**config.mk**
```make
export PLATFORM = asap7
export DESIGN_NAME = muldiv_unit_flat
export DESIGN_NICKNAME = d
export VERILOG_FILES = /design/src/rtl/muldiv_unit_if.sv /design/src/rtl/muldiv_unit.sv /design/src/flat_wrapper.sv
export SDC_FILE = /design/constraint.sdc
export NUM_CORES = 1
export LEC_CHECK = 0
export BUFFER_PORTS_ARGS = -buffer_cell BUFx4_ASAP7_75t_R
export CAP_MARGIN = 10
export CORE_MARGIN = 1.2
export CORE_UTILIZATION = 52
export CORNER = BC
export DETAILED_ROUTE_END_ITERATION = 8
export GPL_ROUTABILITY_DRIVEN = 0
export PLACE_DENSITY = 0.73
export SYNTH_ARGS = -nofsm -noshare
export SYNTH_HDL_FRONTEND = slang
export SYNTH_SLANG_ARGS = --single-unit
```
**constraint.sdc**
```tcl
# times in ps, capacitances in fF
create_clock -name clk -period 1240 [get_ports clk]
set_input_delay 186 -clock clk [delete_from_list [all_inputs] [get_ports clk]]
set_output_delay 186 -clock clk [all_outputs]
set_load 1 [all_outputs]
```
**src/rtl/muldiv_unit_if.sv**
```systemverilog
// Pipeline-side handshake for the multiply/divide unit: D/X operands in,
// stall request, completion pulse and HI/LO read-back out.
interface muldiv_unit_if;
  logic        valid;
  logic [5:0]  aluop;
  logic [31:0] rA;
  logic [31:0] rB;
  logic        busy;
  logic        done;
  logic [31:0] hilo_out;
  logic [31:0] hi;
  logic [31:0] lo;

  modport master (
    output valid, aluop, rA, rB,
    input  busy, done, hilo_out, hi, lo
  );

  modport slave (
    input  valid, aluop, rA, rB,
    output busy, done, hilo_out, hi, lo
  );
endinterface

```
**src/rtl/muldiv_unit.sv**
```systemverilog
// Iterative MULT/DIV with HI/LO: 1 bit per cycle, 33 cycles from accept to HI/LO write.
// Stalls HI/LO-dependent instructions while busy. MULDIV_SIGNED_EN selects two's-complement operands.
module muldiv_unit (
  input  logic          clk,
  input  logic          rst,
  muldiv_unit_if.slave  pipe_io
);
  localparam logic [5:0] MULT_OP = 6'b000010;
  localparam logic [5:0] DIV_OP  = 6'b000011;
  localparam logic [5:0] MFHI_OP = 6'b000100;
  localparam logic [5:0] MFLO_OP = 6'b000101;

  typedef enum logic [1:0] {IDLE, CALC, FIX} state_t;

  state_t      state_q;
  logic [4:0]  count_q;
  logic        op_div_q;
  logic        div0_q;
  logic [31:0] opa_q;
  logic [31:0] opb_q;
  logic [63:0] acc_q;
  logic [31:0] hi_q;
  logic [31:0] lo_q;
  logic        done_q;
`ifdef MULDIV_SIGNED_EN
  logic        neg_res_q;
  logic        neg_rem_q;
`endif

  logic        is_muldiv;
  logic        hit;
  logic        start;
  logic [31:0] a_mag;
  logic [31:0] b_mag;
  logic [32:0] mul_sum;
  logic [63:0] mul_next;
  logic [32:0] rem_sh;
  logic [32:0] div_diff;
  logic [63:0] div_next;
  logic [31:0] fix_hi;
  logic [31:0] fix_lo;

  always_comb begin
    is_muldiv = (pipe_io.aluop == MULT_OP) || (pipe_io.aluop == DIV_OP);
    hit       = pipe_io.valid && (is_muldiv || (pipe_io.aluop == MFHI_OP) ||
                                  (pipe_io.aluop == MFLO_OP));
    start     = pipe_io.valid && is_muldiv && (state_q == IDLE);
  end

`ifdef MULDIV_SIGNED_EN
  always_comb begin
    a_mag = pipe_io.rA[31] ? (32'd0 - pipe_io.rA) : pipe_io.rA;
    b_mag = pipe_io.rB[31] ? (32'd0 - pipe_io.rB) : pipe_io.rB;
  end
`else
  always_comb begin
    a_mag = pipe_io.rA;
    b_mag = pipe_io.rB;
  end
`endif

  // MULT: right-shifting accumulator, multiplier bits consumed from opb_q LSB.
  // DIV: {remainder, quotient} in acc_q, dividend bits fed in from opa_q MSB.
  always_comb begin
    mul_sum  = {1'b0, acc_q[63:32]} + (opb_q[0] ? {1'b0, opa_q} : 33'd0);
    mul_next = {mul_sum, acc_q[31:1]};
    rem_sh   = {acc_q[63:32], opa_q[31]};
    div_diff = rem_sh - {1'b0, opb_q};
    if (div_diff[32]) begin
      div_next = {rem_sh[31:0], acc_q[30:0], 1'b0};
    end else begin
      div_next = {div_diff[31:0], acc_q[30:0], 1'b1};
    end
  end

`ifdef MULDIV_SIGNED_EN
  logic [63:0] prod_fix;
  always_comb begin
    prod_fix = neg_res_q ? (64'd0 - acc_q) : acc_q;
    if (op_div_q) begin
      fix_hi = neg_rem_q ? (32'd0 - acc_q[63:32]) : acc_q[63:32];
      if (div0_q) begin
        fix_lo = 32'hFFFF_FFFF;
      end else begin
        fix_lo = neg_res_q ? (32'd0 - acc_q[31:0]) : acc_q[31:0];
      end
    end else begin
      fix_hi = prod_fix[63:32];
      fix_lo = prod_fix[31:0];
    end
  end
`else
  always_comb begin
    fix_hi = acc_q[63:32];
    fix_lo = (op_div_q && div0_q) ? 32'hFFFF_FFFF : acc_q[31:0];
  end
`endif

  always_ff @(posedge clk or posedge rst) begin
    if (rst) begin
      state_q   <= IDLE;
      count_q   <= 5'd0;
      op_div_q  <= 1'b0;
      div0_q    <= 1'b0;
      opa_q     <= 32'd0;
      opb_q     <= 32'd0;
      acc_q     <= 64'd0;
      hi_q      <= 32'd0;
      lo_q      <= 32'd0;
      done_q    <= 1'b0;
`ifdef MULDIV_SIGNED_EN
      neg_res_q <= 1'b0;
      neg_rem_q <= 1'b0;
`endif
    end else begin
      done_q <= 1'b0;
      case (state_q)
        IDLE: begin
          if (start) begin
            opa_q     <= a_mag;
            opb_q     <= b_mag;
            op_div_q  <= (pipe_io.aluop == DIV_OP);
            div0_q    <= (pipe_io.rB == 32'd0);
            acc_q     <= 64'd0;
            count_q   <= 5'd0;
            state_q   <= CALC;
`ifdef MULDIV_SIGNED_EN
            neg_res_q <= pipe_io.rA[31] ^ pipe_io.rB[31];
            neg_rem_q <= pipe_io.rA[31];
`endif
          end
        end
        CALC: begin
          if (op_div_q) begin
            acc_q <= div_next;
            opa_q <= {opa_q[30:0], 1'b0};
          end else begin
            acc_q <= mul_next;
            opb_q <= {1'b0, opb_q[31:1]};
          end
          count_q <= count_q + 5'd1;
          if (count_q == 5'd31) begin
            state_q <= FIX;
          end
        end
        FIX: begin
          hi_q    <= fix_hi;
          lo_q    <= fix_lo;
          done_q  <= 1'b1;
          state_q <= IDLE;
        end
        default: state_q <= IDLE;
      endcase
    end
  end

  always_comb begin
    pipe_io.busy = hit && (state_q != IDLE);
    pipe_io.done = done_q;
    pipe_io.hi   = hi_q;
    pipe_io.lo   = lo_q;
    if (pipe_io.aluop == MFHI_OP) begin
      pipe_io.hilo_out = hi_q;
    end else if (pipe_io.aluop == MFLO_OP) begin
      pipe_io.hilo_out = lo_q;
    end else begin
      pipe_io.hilo_out = 32'd0;
    end
  end
endmodule

```
**src/flat_wrapper.sv**
```systemverilog
// flat-port wrapper written by rule: the top's interface ports become plain ports
module muldiv_unit_flat 
  (clk, rst, pipe_io_valid, pipe_io_aluop, pipe_io_rA, pipe_io_rB, pipe_io_busy, pipe_io_done, pipe_io_hilo_out, pipe_io_hi, pipe_io_lo);
  muldiv_unit_if pipe_io_i ();
  input  logic clk;
  input  logic rst;
  input wire logic [$bits(pipe_io_i.valid)-1:0] pipe_io_valid;
  input wire logic [$bits(pipe_io_i.aluop)-1:0] pipe_io_aluop;
  input wire logic [$bits(pipe_io_i.rA)-1:0] pipe_io_rA;
  input wire logic [$bits(pipe_io_i.rB)-1:0] pipe_io_rB;
  output wire logic [$bits(pipe_io_i.busy)-1:0] pipe_io_busy;
  output wire logic [$bits(pipe_io_i.done)-1:0] pipe_io_done;
  output wire logic [$bits(pipe_io_i.hilo_out)-1:0] pipe_io_hilo_out;
  output wire logic [$bits(pipe_io_i.hi)-1:0] pipe_io_hi;
  output wire logic [$bits(pipe_io_i.lo)-1:0] pipe_io_lo;
  assign pipe_io_i.valid = pipe_io_valid;
  assign pipe_io_i.aluop = pipe_io_aluop;
  assign pipe_io_i.rA = pipe_io_rA;
  assign pipe_io_i.rB = pipe_io_rB;
  assign pipe_io_busy = pipe_io_i.busy;
  assign pipe_io_done = pipe_io_i.done;
  assign pipe_io_hilo_out = pipe_io_i.hilo_out;
  assign pipe_io_hi = pipe_io_i.hi;
  assign pipe_io_lo = pipe_io_i.lo;
  muldiv_unit u_core (.clk(clk), .rst(rst), .pipe_io(pipe_io_i));
endmodule
```
==> results of run 1 <==
## placed cells by master (no fill, tap or decap), drive strengths merged, types with 2 or more instances in the layout
cell type	Yosys	layout
OA31	3	3
NAND2	130	130
TIEHI	1	202
AND4	11	11
NAND3	6	6
OR4	9	9
MAJ	31	31
NOR3	2	2
OA21	83	83
AND2	133	133
NOR2	55	55
AOI22	35	35
BUF	160	197
AO221	16	16
OA211	123	123
OAI21	54	54
AOI21	73	73
OR5	3	3
FA	2	2
AO31	13	13
AO211	6	6
AND3	34	34
XNOR2	115	115
INV	133	136
DFFASRHQN	202	202
AO32	38	38
OR3	93	93
OR2	31	31
AOI211	7	7
OAI22	14	14
OA22	3	3
AO22	14	14
AOI221	3	3
AO222	13	13
XOR2	35	35
AO21	121	121
## logic make-up after synthesis
group	synth area share (%)
AO/OA/AOI/OAI	30.4
AND/OR/NAND/NOR	18.7
buffers and inverters	7.65
flip-flops	31.5
XOR/XNOR	9.97
adder cells (fa/ha/maj)	1.84
other	0.0180
## through the flow
stage | total power [mW] | cell area (um^2) | hold slack, ps | worst slack [ps] | instances
floorplan | 2.04 | 252 | 36.3 | 672 | 2009
global placement | 2.18 | 263 | 37.5 | 695 | 2186
detailed placement | 2.20 | 263 | 37.8 | 692 | 2187
CTS | 2.38 | 267 | 38.2 | 703 | 2207
global route | 2.47 | 267 | 40.0 | 694 | 2207
finish | 2.40 | 267 | 38.5 | 703 | 2207
## power by group through the flow
| stage | sequential, mW | clock, mW | combinational, mW |
|---|---|---|---|
| floorplan | 0.453 | 0 | 1.59 |
| global placement | 0.569 | 0 | 1.61 |
| detailed placement | 0.572 | 0 | 1.62 |
| CTS | 0.567 | 0.186 | 1.63 |
| global route | 0.578 | 0.192 | 1.70 |
| finish | 0.569 | 0.185 | 1.65 |
## cells in the mapped netlist (9+ instances only)
cell type and number:
OR3x1 93, AO222x2 13, OA21x2 83, AND3x1 34, AO32x1 38, OR2x2 31
AO21x1 120, OA211x2 123, OAI22x1 14, AOI22x1 35, XOR2x2 35, MAJx2 31
OR4x1 9, AO22x1 14, OAI21x1 54, AO221x1 16, XNOR2x1 14, INVx1 124
AND2x2 132, AND4x1 11, AOI21x1 73, BUFx2 128, BUFx3 22, XNOR2x2 101
AO31x2 13, DFFASRHQNx1 202, NOR2x1 55, NAND2x1 130
## worst reg2reg max path: stages, from the launching register on
cell	delay, ps
DFFASRHQNx1	88
INVx1	83
AND2x2	32
FAx1	21
MAJx2	27
OA211x2	22
OR2x2	24
NAND3x1	19
AO21x2	23
AND3x1	87
OA21x2	41
XNOR2x2	25
AO222x2	30
## final cells by class
cell class	instances	area [um^2]
Clock buffer	17	4.29
Clock inverter	3	0.262
Fill cell	2429	192
Inverter	133	6.04
Multi-Input combinational cell	1312	148
Sequential cell	202	76.6
Tap cell	158	4.61
Tie cell	202	8.84
Timing Repair Buffer	180	18.5
## sequential cells by signal, summed over array words and instances, names as in the netlist
register / count
u_core.acc_q: 64
u_core.count_q: 5
u_core.div0_q: 1
u_core.op_div_q: 1
u_core.opa_q: 32
u_core.opb_q: 32
u_core.pipe_io.done: 1
u_core.pipe_io.hi: 32
u_core.pipe_io.lo: 32
u_core.state_q: 2
## per-layer routing
layer  wire [um]  vias up
M1             -     6591
M2          2080    10383
M3          2870     1324
M4           705      131
M5           132        2
M6             0        0
M7             0        -
## worst max path at each step
stage | start | end | slack, ps | cells after the start
after floorplan | rst | u_core.acc_q[0]$_DFFE_PP0P_ | 672 | 1
after global placement | pipe_io_aluop[3] | u_core.acc_q[37]$_DFFE_PP0P_ | 695 | 8
after detailed placement | pipe_io_aluop[3] | u_core.acc_q[37]$_DFFE_PP0P_ | 692 | 8
after CTS | pipe_io_aluop[3] | pipe_io_hilo_out[7] | 703 | 5
after global routing | pipe_io_aluop[3] | pipe_io_hilo_out[7] | 694 | 5
final | pipe_io_aluop[3] | pipe_io_hilo_out[7] | 703 | 5
==> key figures, run 1 <==
Outcome
  – Status: finished with violations
  – Failing checks: max-slew violations

Place
  – IO Port Bufs: 170
  – Post-DP HPWL: approximately 4300 um

Synth
  – Synth Warn #: 1
  – Seq cells post-synth: 202
  – Biggest area consumer among synthesized cells: DFFASRHQNx1
  – Main synth FF type: DFFASRHQNx1
  – Avg Cell Area, Syn: 0.135 um^2
  – Synth Instances: 1808
  – Async SR Flop Fraction: 100%
  – Seq/Total Area, Yosys: 31.5%
  – Synth Cell Area: 243 um^2
  – Area contributors post-synth: DFFASRHQNx1, XNOR2x2, OA211x2, AND2x2, NAND2x1
  – Cell variety after synth: 49
  – Share of the synthesized area in the top cell type: 31.5%

Timing
  – Max Clock Freq: approximately 1.9 GHz
  – Unrepaired setup endpoints after global routing: no
  – Worst Clk Skew: 8.41 ps
  – Final-report max-slew violation count: 46
  – Fin. Hold Viols: 0
  – Final setup viols: 0
  – Setup TNS Final: 0 ps
  – Worst Tran Pin Value: approximately 360 ps
  – Worst slew margin: -12.5%
  – Tcrit/Tclk final: 43.3%
  – Final min period: approximately 540 ps

Clock network
  – Clk root buf: BUFx8
  – Hold_buf cts: 0
  – Cells resized by post-CTS repair: 0
  – Clock Latency Late Sink: roughly 65 ps
  – Clk slew on worst S/H paths: 13 ps
  – H-tree Lvls: 1
  – Post-CTS setup buffers: 0
  – Count of clock tree sinks: 202
  – CTS tree: built
  – Max clock buf depth: 3
  – CTS buffer count: 13

Critical path
  – Setup crit start kind: input port
  – Largest stage delay on the critical path: ~55 ps
  – Worst Reg-to-Reg Cells: 12
  – Slowest CP cell: NOR3x1
  – Crit path cell chain: BUFx4 -> OR3x1 -> NOR3x1 -> OA211x2 -> BUFx4
  – Crit path max-delay family: simple AND/OR/NAND/NOR gates
  – CP bufs+invs: 2
  – FF-to-FF End: u_core.acc_q[43]$_DFFE_PP0P_
  – Crit path DAT: 351 ps
  – Critical path endpoint category: output pin
  – Type of the worst setup path: in -> out
  – R2r setup slk: 714 ps
  – Most used cell, CP: BUFx4
  – Reg-to-reg startpoint: u_core.opb_q[0]$_DFFE_PP0P_
  – Largest fanout on the critical path: 32
  – Critical Path RT: 1054 ps

Cells and area
  – # diodes: 0
  – Final core occ: 58.2%
  – Share of cells above drive strength 1: 38.5%
  – Area growth syn-to-layout: 9.84%
  – Final nets: ~2100

Min path
  – Hold path startpoint: u_core.div0_q$_DFFE_PP0P_
  – HP Class: reg -> reg
  – Hold path depth: 1
  – Hold EP: u_core.div0_q$_DFFE_PP0P_

Power and ir drop
  – Psw: 1.04 mW
  – Int Power: 1.36 mW
  – Flop pwr share: between 20% and 30%
  – Clock power share: 7.7%
  – Switching share of power: between 40% and 50%
  – Leakage: 159 nW
  – VDD IR max: 2270 uV
  – Comb pwr share: 68.6%
  – Cell area power density: around 9000 mW/mm^2

Drt
  – Vias per cell: 8.35
  – Post-route DRC: 0
  – Wire per inst: between 2 and 3 um
  – Post-route ant nets: 0
  – Via Count: 18431
  – Initial drt markers: between 500 and 600
  – First-pass DRT Iterations: 4
  – WL final: 5780 um

Global routing
  – M4 Usage GRT: approximately 2.0%
  – Global-route wire length before repair: 8840 um
  – Grt M2 use: roughly 28%
  – Global route hottest layer: M2
  – GRT Util Overall: 11.6%
  – Largest net degree at the start of global routing: 133
  – Vias in the first global route: about 16000
  – M3 global-route usage: 24.0%
  – GRT overflow: 0

Floorplan
  – Chip height: 24.0 um
  – # IOs: between 150 and 200
  – Row cnt: 79
  – Die area: 578 um^2
  – Die Width: 24.0 um
  – Starting Density: a little over half
  – Core Area: around 460 um^2

Run
  – MaxCap Viol Count: 0
Power figures use the tool's default switching activity.
==> run 2: changes to the inputs <==
Settings changed: ABC_AREA set to 1.
Clock period 1240 ps to 520 ps, I/O delays scaled along.
==> key figures, run 2 <==
Critical path
  – Critical path endpoint category: flip-flop
  – Critical Path RT: 567 ps (-487 ps)
  – Crit path max-delay family: simple AND/OR/NAND/NOR gates
  – Type of the worst setup path: reg -> reg
  – Setup crit start kind: flip-flop
  – Crit path cell chain: BUFx6f -> INVx1 -> AND3x1 -> NOR2x1 -> NAND2x1 -> NOR2x1 -> NAND2x1 -> OAI21x1 -> AOI21x1 -> OAI21x1 -> NOR2x1 -> OAI21x1 -> NAND2x1
  – Largest fanout on the critical path: 41 (+28%)
  – Largest stage delay on the critical path: 66 ps (+10 ps)
  – Slowest CP cell: DFFASRHQNx1
  – CP bufs+invs: 2 (unchanged)
  – Crit path DAT: 442 ps (+92 ps)

Timing
  – Fin. Hold Viols: 0 (unchanged)
  – Final-report max-slew violation count: 0 (-100%)
  – Worst Clk Skew: 8.07 ps (-0.347 ps)
  – Worst slew margin: 42.5% (+55 points)
  – Tcrit/Tclk final: 76.1%
  – Worst Tran Pin Value: 184 ps (-176 ps)
  – Unrepaired setup endpoints after global routing: no
  – Max Clock Freq: 2.53 GHz
  – Final setup viols: 0 (unchanged)
  – Setup ws final: 124 ps (-579 ps)
  – Setup TNS Final: 0 ps (unchanged)
  – Final min period: 396 ps

Place
  – IO Port Bufs: 170 (unchanged)
  – Pre-CTS setup slack: 148 ps (-544 ps)
  – Post-DP HPWL: 5050 um (+19%)
  – Placed Instance Area: 282 um^2 (+7.3%)
  – Placed cells: 2562 (+17%)

Clock network
  – Post-CTS setup buffers: 0 (unchanged)
  – Count of clock tree sinks: 202 (unchanged)
  – Hold_buf cts: 0 (unchanged)
  – CTS buffer count: 13 (unchanged)
  – CTS tree: built
  – Clk root buf: BUFx8
  – Cells resized by post-CTS repair: 0 (unchanged)
  – H-tree Lvls: 1 (unchanged)
  – Clk slew on worst S/H paths: 16 ps (+4 ps)
  – Clock Latency Late Sink: 66 ps (about the same)
  – Max clock buf depth: 3 (unchanged)

Global routing
  – GRT overflow: 0 (unchanged)
  – Vias in the first global route: 17444 (+8.8%)
  – Largest net degree at the start of global routing: 81 (-39%)
  – Global-route wire length before repair: 9440 um (+6.8%)
  – GRT Util Overall: 12.0% (+0.39 points)

Synth
  – Biggest area consumer among synthesized cells: DFFASRHQNx1
  – Synth Instances: 2116 (+17%)
  – Cell variety after synth: 43 (-12%)
  – Area contributors post-synth: DFFASRHQNx1, NOR2x1, NAND2x1, AOI21x1, AO21x1
  – Share of the synthesized area in the top cell type: 29.6% (-1.9 points)
  – Count leader, synth: NOR2x1
  – Synth top cells by count: NOR2x1, INVx1, NAND2x1
  – Seq/Total Area, Yosys: 29.6% (-1.9 points)
  – Synth Warn #: 1 (unchanged)
  – Async SR Flop Fraction: 100% (unchanged)
  – Synth Cell Area: 259 um^2 (+6.3%)
  – Seq cells post-synth: 202 (unchanged)
  – Avg Cell Area, Syn: 0.122 um^2 (-9.2%)
  – Main synth FF type: DFFASRHQNx1

Cells and area
  – Most frequent cells in the layout: NOR2x1, INVx1, NAND2x1
  – Top reg by flops: u_core.acc_q
  – Fillers: 2700 (+11%)
  – Area growth syn-to-layout: 11.0%
  – # diodes: 0 (unchanged)
  – Multi-input gate area in the final layout: 159 um^2 (+7.0%)
  – Max reg flops: 64 (unchanged)
  – Non-filler cells, final: 2583 (+17%)
  – Register area: 76.6 um^2 (unchanged)
  – Final nets: 2489 (+17%)
  – Post-Layout Inst Area: 287 um^2 (+7.4%)
  – Commonest non-fill, non-tap cell in the layout: NOR2x1
  – Share of cells above drive strength 1: 18.9% (-20 points)

Power and ir drop
  – VDD IR max: 5880 uV (+160%)
  – Final Power: 5.75 mW (+140%)
  – Leakage: 155 nW (-2.2%)
  – Cell area power density: 20000 mW/mm^2 (+120%)

Floorplan
  – Die Width: 24.7 um (+2.8%)
  – Core Area: 493 um^2 (+7.2%)
  – Row cnt: 82 (+3.8%)
  – Starting Density: 52.5% (-0.42 points)
  – Chip height: 24.7 um (+2.8%)
  – # IOs: 171 (unchanged)
  – Die area: 610 um^2 (+5.7%)

Drt
  – Wire per inst: 2.38 um (-9.1%)
  – First-pass DRT Iterations: 4 (unchanged)
  – Post-route DRC: 0 (unchanged)
  – WL final: 6150 um (+6.4%)
  – Via Count: 19241 (+4.4%)
  – Post-route ant nets: 0 (unchanged)
  – Vias per cell: 7.45 (-11%)
  – Initial drt markers: 442 (-21%)

Outcome
  – Status: finished clean

Run
  – MaxCap Viol Count: 0 (unchanged)

Min path
  – HP Class: in -> async
run 2: cell types whose count changed after synthesis, moves of 92 or more:
cell,change
OA211x2,-101
OAI21x1,+99
NAND2x1,+119
INVx1,+171
NOR2x1,+286
AOI21x1,+93
AND2x2,-97
OR3x1,-92
run 2: final timing paths:
kind,from,to,slack [ps],depth (start not counted)
setup / recovery,u_core.opb_q[0]$_DFFE_PP0P_,u_core.acc_q[62]$_DFFE_PP0P_,124,13
hold / removal,rst,u_core.pipe_io.lo[2]$_DFFE_PP0P_,31,2
setup reg to reg,u_core.opb_q[0]$_DFFE_PP0P_,u_core.acc_q[62]$_DFFE_PP0P_,124,13
hold reg to reg,u_core.pipe_io.lo[10]$_DFFE_PP0P_,u_core.pipe_io.lo[10]$_DFFE_PP0P_,40,1
max in group asynchronous,rst,u_core.acc_q[19]$_DFFE_PP0P_,381,4
min in group clk,pipe_io_aluop[0],u_core.op_div_q$_DFFE_PP0P_,31,2
run 2: cells by family after synthesis:
kind of cell               after synthesis  synth area share (%)
AOI/OAI and AO/OA                      682                  29.2
xor gates and xnor gates               109                  6.76
adders and majority gates                3                 0.208
buffers and inverters                  419                  9.14
DFF                                    202                  29.6
other                                    1                0.0169
and+or+nand+nor                        700                  25.1
run 2: through the flow:
stage	util, %	hold slack [ps]
final	58.3	31.3
after global routing	58.3	29.1
after CTS	58.2	29.8
after detailed placement	57.3	39.2
after global placement	57.3	39.9
after floorplan	-	37.4
run 2: area by class of cell:
type                            count  share of cell area, %
Inverter                          308                   4.78
Tie cell                          202                   3.08
Sequential cell                   202                   26.7
Tap cell                          164                   1.67
Multi-Input combinational cell   1494                   55.2
Timing Repair Buffer              193                   6.93
Clock buffer                       18                   1.59
Clock inverter                      2                 0.0762
run 2: where the power goes:
group          internal, mW  switching (mW)  total, mW
Combinational          1.67            2.33       4.01
Clock                 0.246           0.210      0.455
Sequential            0.911           0.374       1.29
run 2: metal layers:
metal,vias to the layer above,routed length (um),GRT usage (%)
M5,2,132,1.68
M1,7228,-,-
M3,1250,3010,24.7
M4,106,729,2.64
M7,-,0,0
M2,10655,2280,29.2
M6,0,2,0
==> run 3: changes to the inputs <==
Clock period 520 ps to 380 ps, I/O delays scaled along.
==> key figures, run 3 (synthesis results as in run 2) <==
Clock network
  – Clk slew on worst S/H paths: 11 ps (-5 ps)
  – Clk root buf: BUFx8
  – H-tree Lvls: 1 (unchanged)
  – Count of clock tree sinks: 202 (unchanged)
  – Clock Latency Late Sink: 67 ps (about the same)
  – CTS buffer count: 14 (+1)
  – Post-CTS setup buffers: 0 (unchanged)
  – Max clock buf depth: 3 (unchanged)
  – Cells resized by post-CTS repair: 0 (unchanged)
  – CTS tree: built
  – Hold_buf cts: 0 (unchanged)

Cells and area
  – Top reg by flops: u_core.acc_q
  – # diodes: 0 (unchanged)
  – Register area: 76.6 um^2 (unchanged)
  – Final core occ: 59.2% (+0.86 points)
  – Area growth syn-to-layout: 12.6%
  – Final nets: 2524 (+1.4%)
  – Max reg flops: 64 (unchanged)
  – Multi-input gate area in the final layout: 159 um^2 (unchanged)
  – Share of cells above drive strength 1: 20.2% (+1.3 points)
  – Commonest non-fill, non-tap cell in the layout: NOR2x1
  – Most frequent cells in the layout: NOR2x1, INVx1, NAND2x1
  – Fillers: 2631 (-2.6%)

Drt
  – WL final: 6270 um (+1.8%)
  – Wire per inst: 2.39 um (+0.34%)
  – Post-route ant nets: 0 (unchanged)
  – First-pass DRT Iterations: 4 (unchanged)
  – Vias per cell: 7.46 (+0.15%)
  – Via Count: 19554 (+1.6%)
  – Initial drt markers: 347 (-21%)
  – Post-route DRC: 0 (unchanged)

Run
  – MaxCap Viol Count: 0 (unchanged)

Critical path
  – Crit path DAT: 397 ps (-45 ps)
  – Critical Path RT: 428 ps (-139 ps)
  – Worst Reg-to-Reg Cells: 14 (+1)
  – Largest fanout on the critical path: 20 (-51%)
  – Type of the worst setup path: reg -> reg
  – Setup crit start kind: flip-flop
  – Reg-to-reg startpoint: u_core.opa_q[31]$_DFFE_PP0P_
  – Critical path endpoint category: flip-flop
  – CP startpoint: u_core.opa_q[31]$_DFFE_PP0P_
  – R2r setup slk: 31 ps (-94 ps)
  – FF-to-FF End: u_core.acc_q[54]$_DFFE_PP0P_
  – CP endpoint: u_core.acc_q[54]$_DFFE_PP0P_

Timing
  – Final-report max-slew violation count: 0 (unchanged)
  – Setup TNS Final: 0 ps (unchanged)
  – Final min period: 349 ps (-46.4 ps)
  – Worst Clk Skew: 7.91 ps (-0.162 ps)
  – Worst Tran Pin Value: 209 ps (+24.7 ps)
  – Worst slew margin: 34.8% (-7.7 points)
  – Final setup viols: 0 (unchanged)
  – Max Clock Freq: 2.86 GHz (+13%)
  – Unrepaired setup endpoints after global routing: no
  – Tcrit/Tclk final: 91.9% (+16 points)
  – Fin. Hold Viols: 0 (unchanged)

Place
  – IO Port Bufs: 170 (unchanged)
  – Post-DP HPWL: 5190 um (+2.7%)

Global routing
  – GRT overflow: 0 (unchanged)
  – Global-route wire length before repair: 9660 um (+2.4%)
  – Largest net degree at the start of global routing: 64 (-21%)
  – GRT Util Overall: 12.2% (+0.27 points)
  – Vias in the first global route: 17864 (+2.4%)

Floorplan
  – Die Width: 24.7 um (unchanged)
  – Die area: 610 um^2 (unchanged)
  – # IOs: 171 (unchanged)
  – Chip height: 24.7 um (unchanged)
  – Core Area: 493 um^2 (unchanged)
  – Row cnt: 82 (unchanged)
  – Starting Density: 52.5% (unchanged)

Min path
  – HP Class: in -> async

Power and ir drop
  – VDD IR max: 7380 uV (+26%)
  – Leakage: 159 nW (+2.6%)
  – Cell area power density: 27600 mW/mm^2 (+38%)

Outcome
  – Status: finished clean
[run 3: cell types whose count changed in the layout (fill, tap and decap cells not counted)]
cell,change
INVx4,+1
INVx5,+1
BUFx3,+28
BUFx6f,+7
BUFx16f,+1
CKINVDCx5p33,+1
BUFx8,+1
INVx3,-2
BUFx2,+1
INVx8,-1
[run 3: worst min-delay path by stage]
stage                                                  from                                 to  slack, ps
after floorplan                 u_core.acc_q[0]$_DFFE_PP0P_   u_core.pipe_io.lo[0]$_DFFE_PP0P_         37
after global placement    u_core.pipe_io.lo[10]$_DFFE_PP0P_  u_core.pipe_io.lo[10]$_DFFE_PP0P_         40
after detailed placement  u_core.pipe_io.lo[15]$_DFFE_PP0P_  u_core.pipe_io.lo[15]$_DFFE_PP0P_         40
after CTS                                  pipe_io_aluop[0]        u_core.op_div_q$_DFFE_PP0P_          8
after global routing                       pipe_io_aluop[0]        u_core.op_div_q$_DFFE_PP0P_          9
final                                                   rst        u_core.opa_q[2]$_DFFE_PP0P_          7
[run 3: metrics by stage]
stage | setup slack (ps) | area, um^2 | hold slack, ps | instances | power [mW]
after floorplan | 59.5 | 268 | 37.4 | 2317 | 6.59
after global routing | 23.5 | 291 | 9.02 | 2621 | 8.32
after CTS | 39.1 | 291 | 8.15 | 2621 | 8.02
final | 30.7 | 291 | 6.78 | 2621 | 8.05
after global placement | 43.2 | 286 | 39.8 | 2597 | 7.26
after detailed placement | 42.4 | 286 | 39.8 | 2597 | 7.31
[run 3: worst max-delay path, cell delays in order, from the launching register on]
cell and delay (ps):
DFFASRHQNx1 55, INVx1 28, NOR2x1 15, FAx1 35, OAI21x1 16, AOI21x1 15
NAND2x1 10, AOI21x1 11, OAI21x1 14, NAND2x1 16, XOR2x2 40, BUFx6f 26
AOI21x1 15, AOI21x1 14, OAI21x1 10
[run 3: layout make-up]
type | instances | area share (%)
Clock buffer | 22 | 1.87
Clock inverter | 2 | 0.145
Inverter | 308 | 4.71
Multi-Input combinational cell | 1494 | 54.4
Sequential cell | 202 | 26.3
Tap cell | 164 | 1.64
Tie cell | 202 | 3.03
Timing Repair Buffer | 227 | 7.91
[run 3: power breakdown]
group          switching, mW  internal [mW]  total, mW
sequential             0.495           1.25       1.74
combinational           3.25           2.36       5.61
clock                  0.301          0.398      0.699
total                   4.04           4.01       8.05
[run 3: layer usage]
| metal | wire [um] | vias up | GRT usage [%] |
|---|---|---|---|
| M1 | - | 7300 | - |
| M2 | 2320 | 10839 | 29.7 |
| M3 | 3040 | 1298 | 25.2 |
| M4 | 747 | 117 | 2.80 |
| M5 | 160 | 0 | 1.97 |
| M6 | 0 | 0 | 0 |
| M7 | 0 | - | 0 |
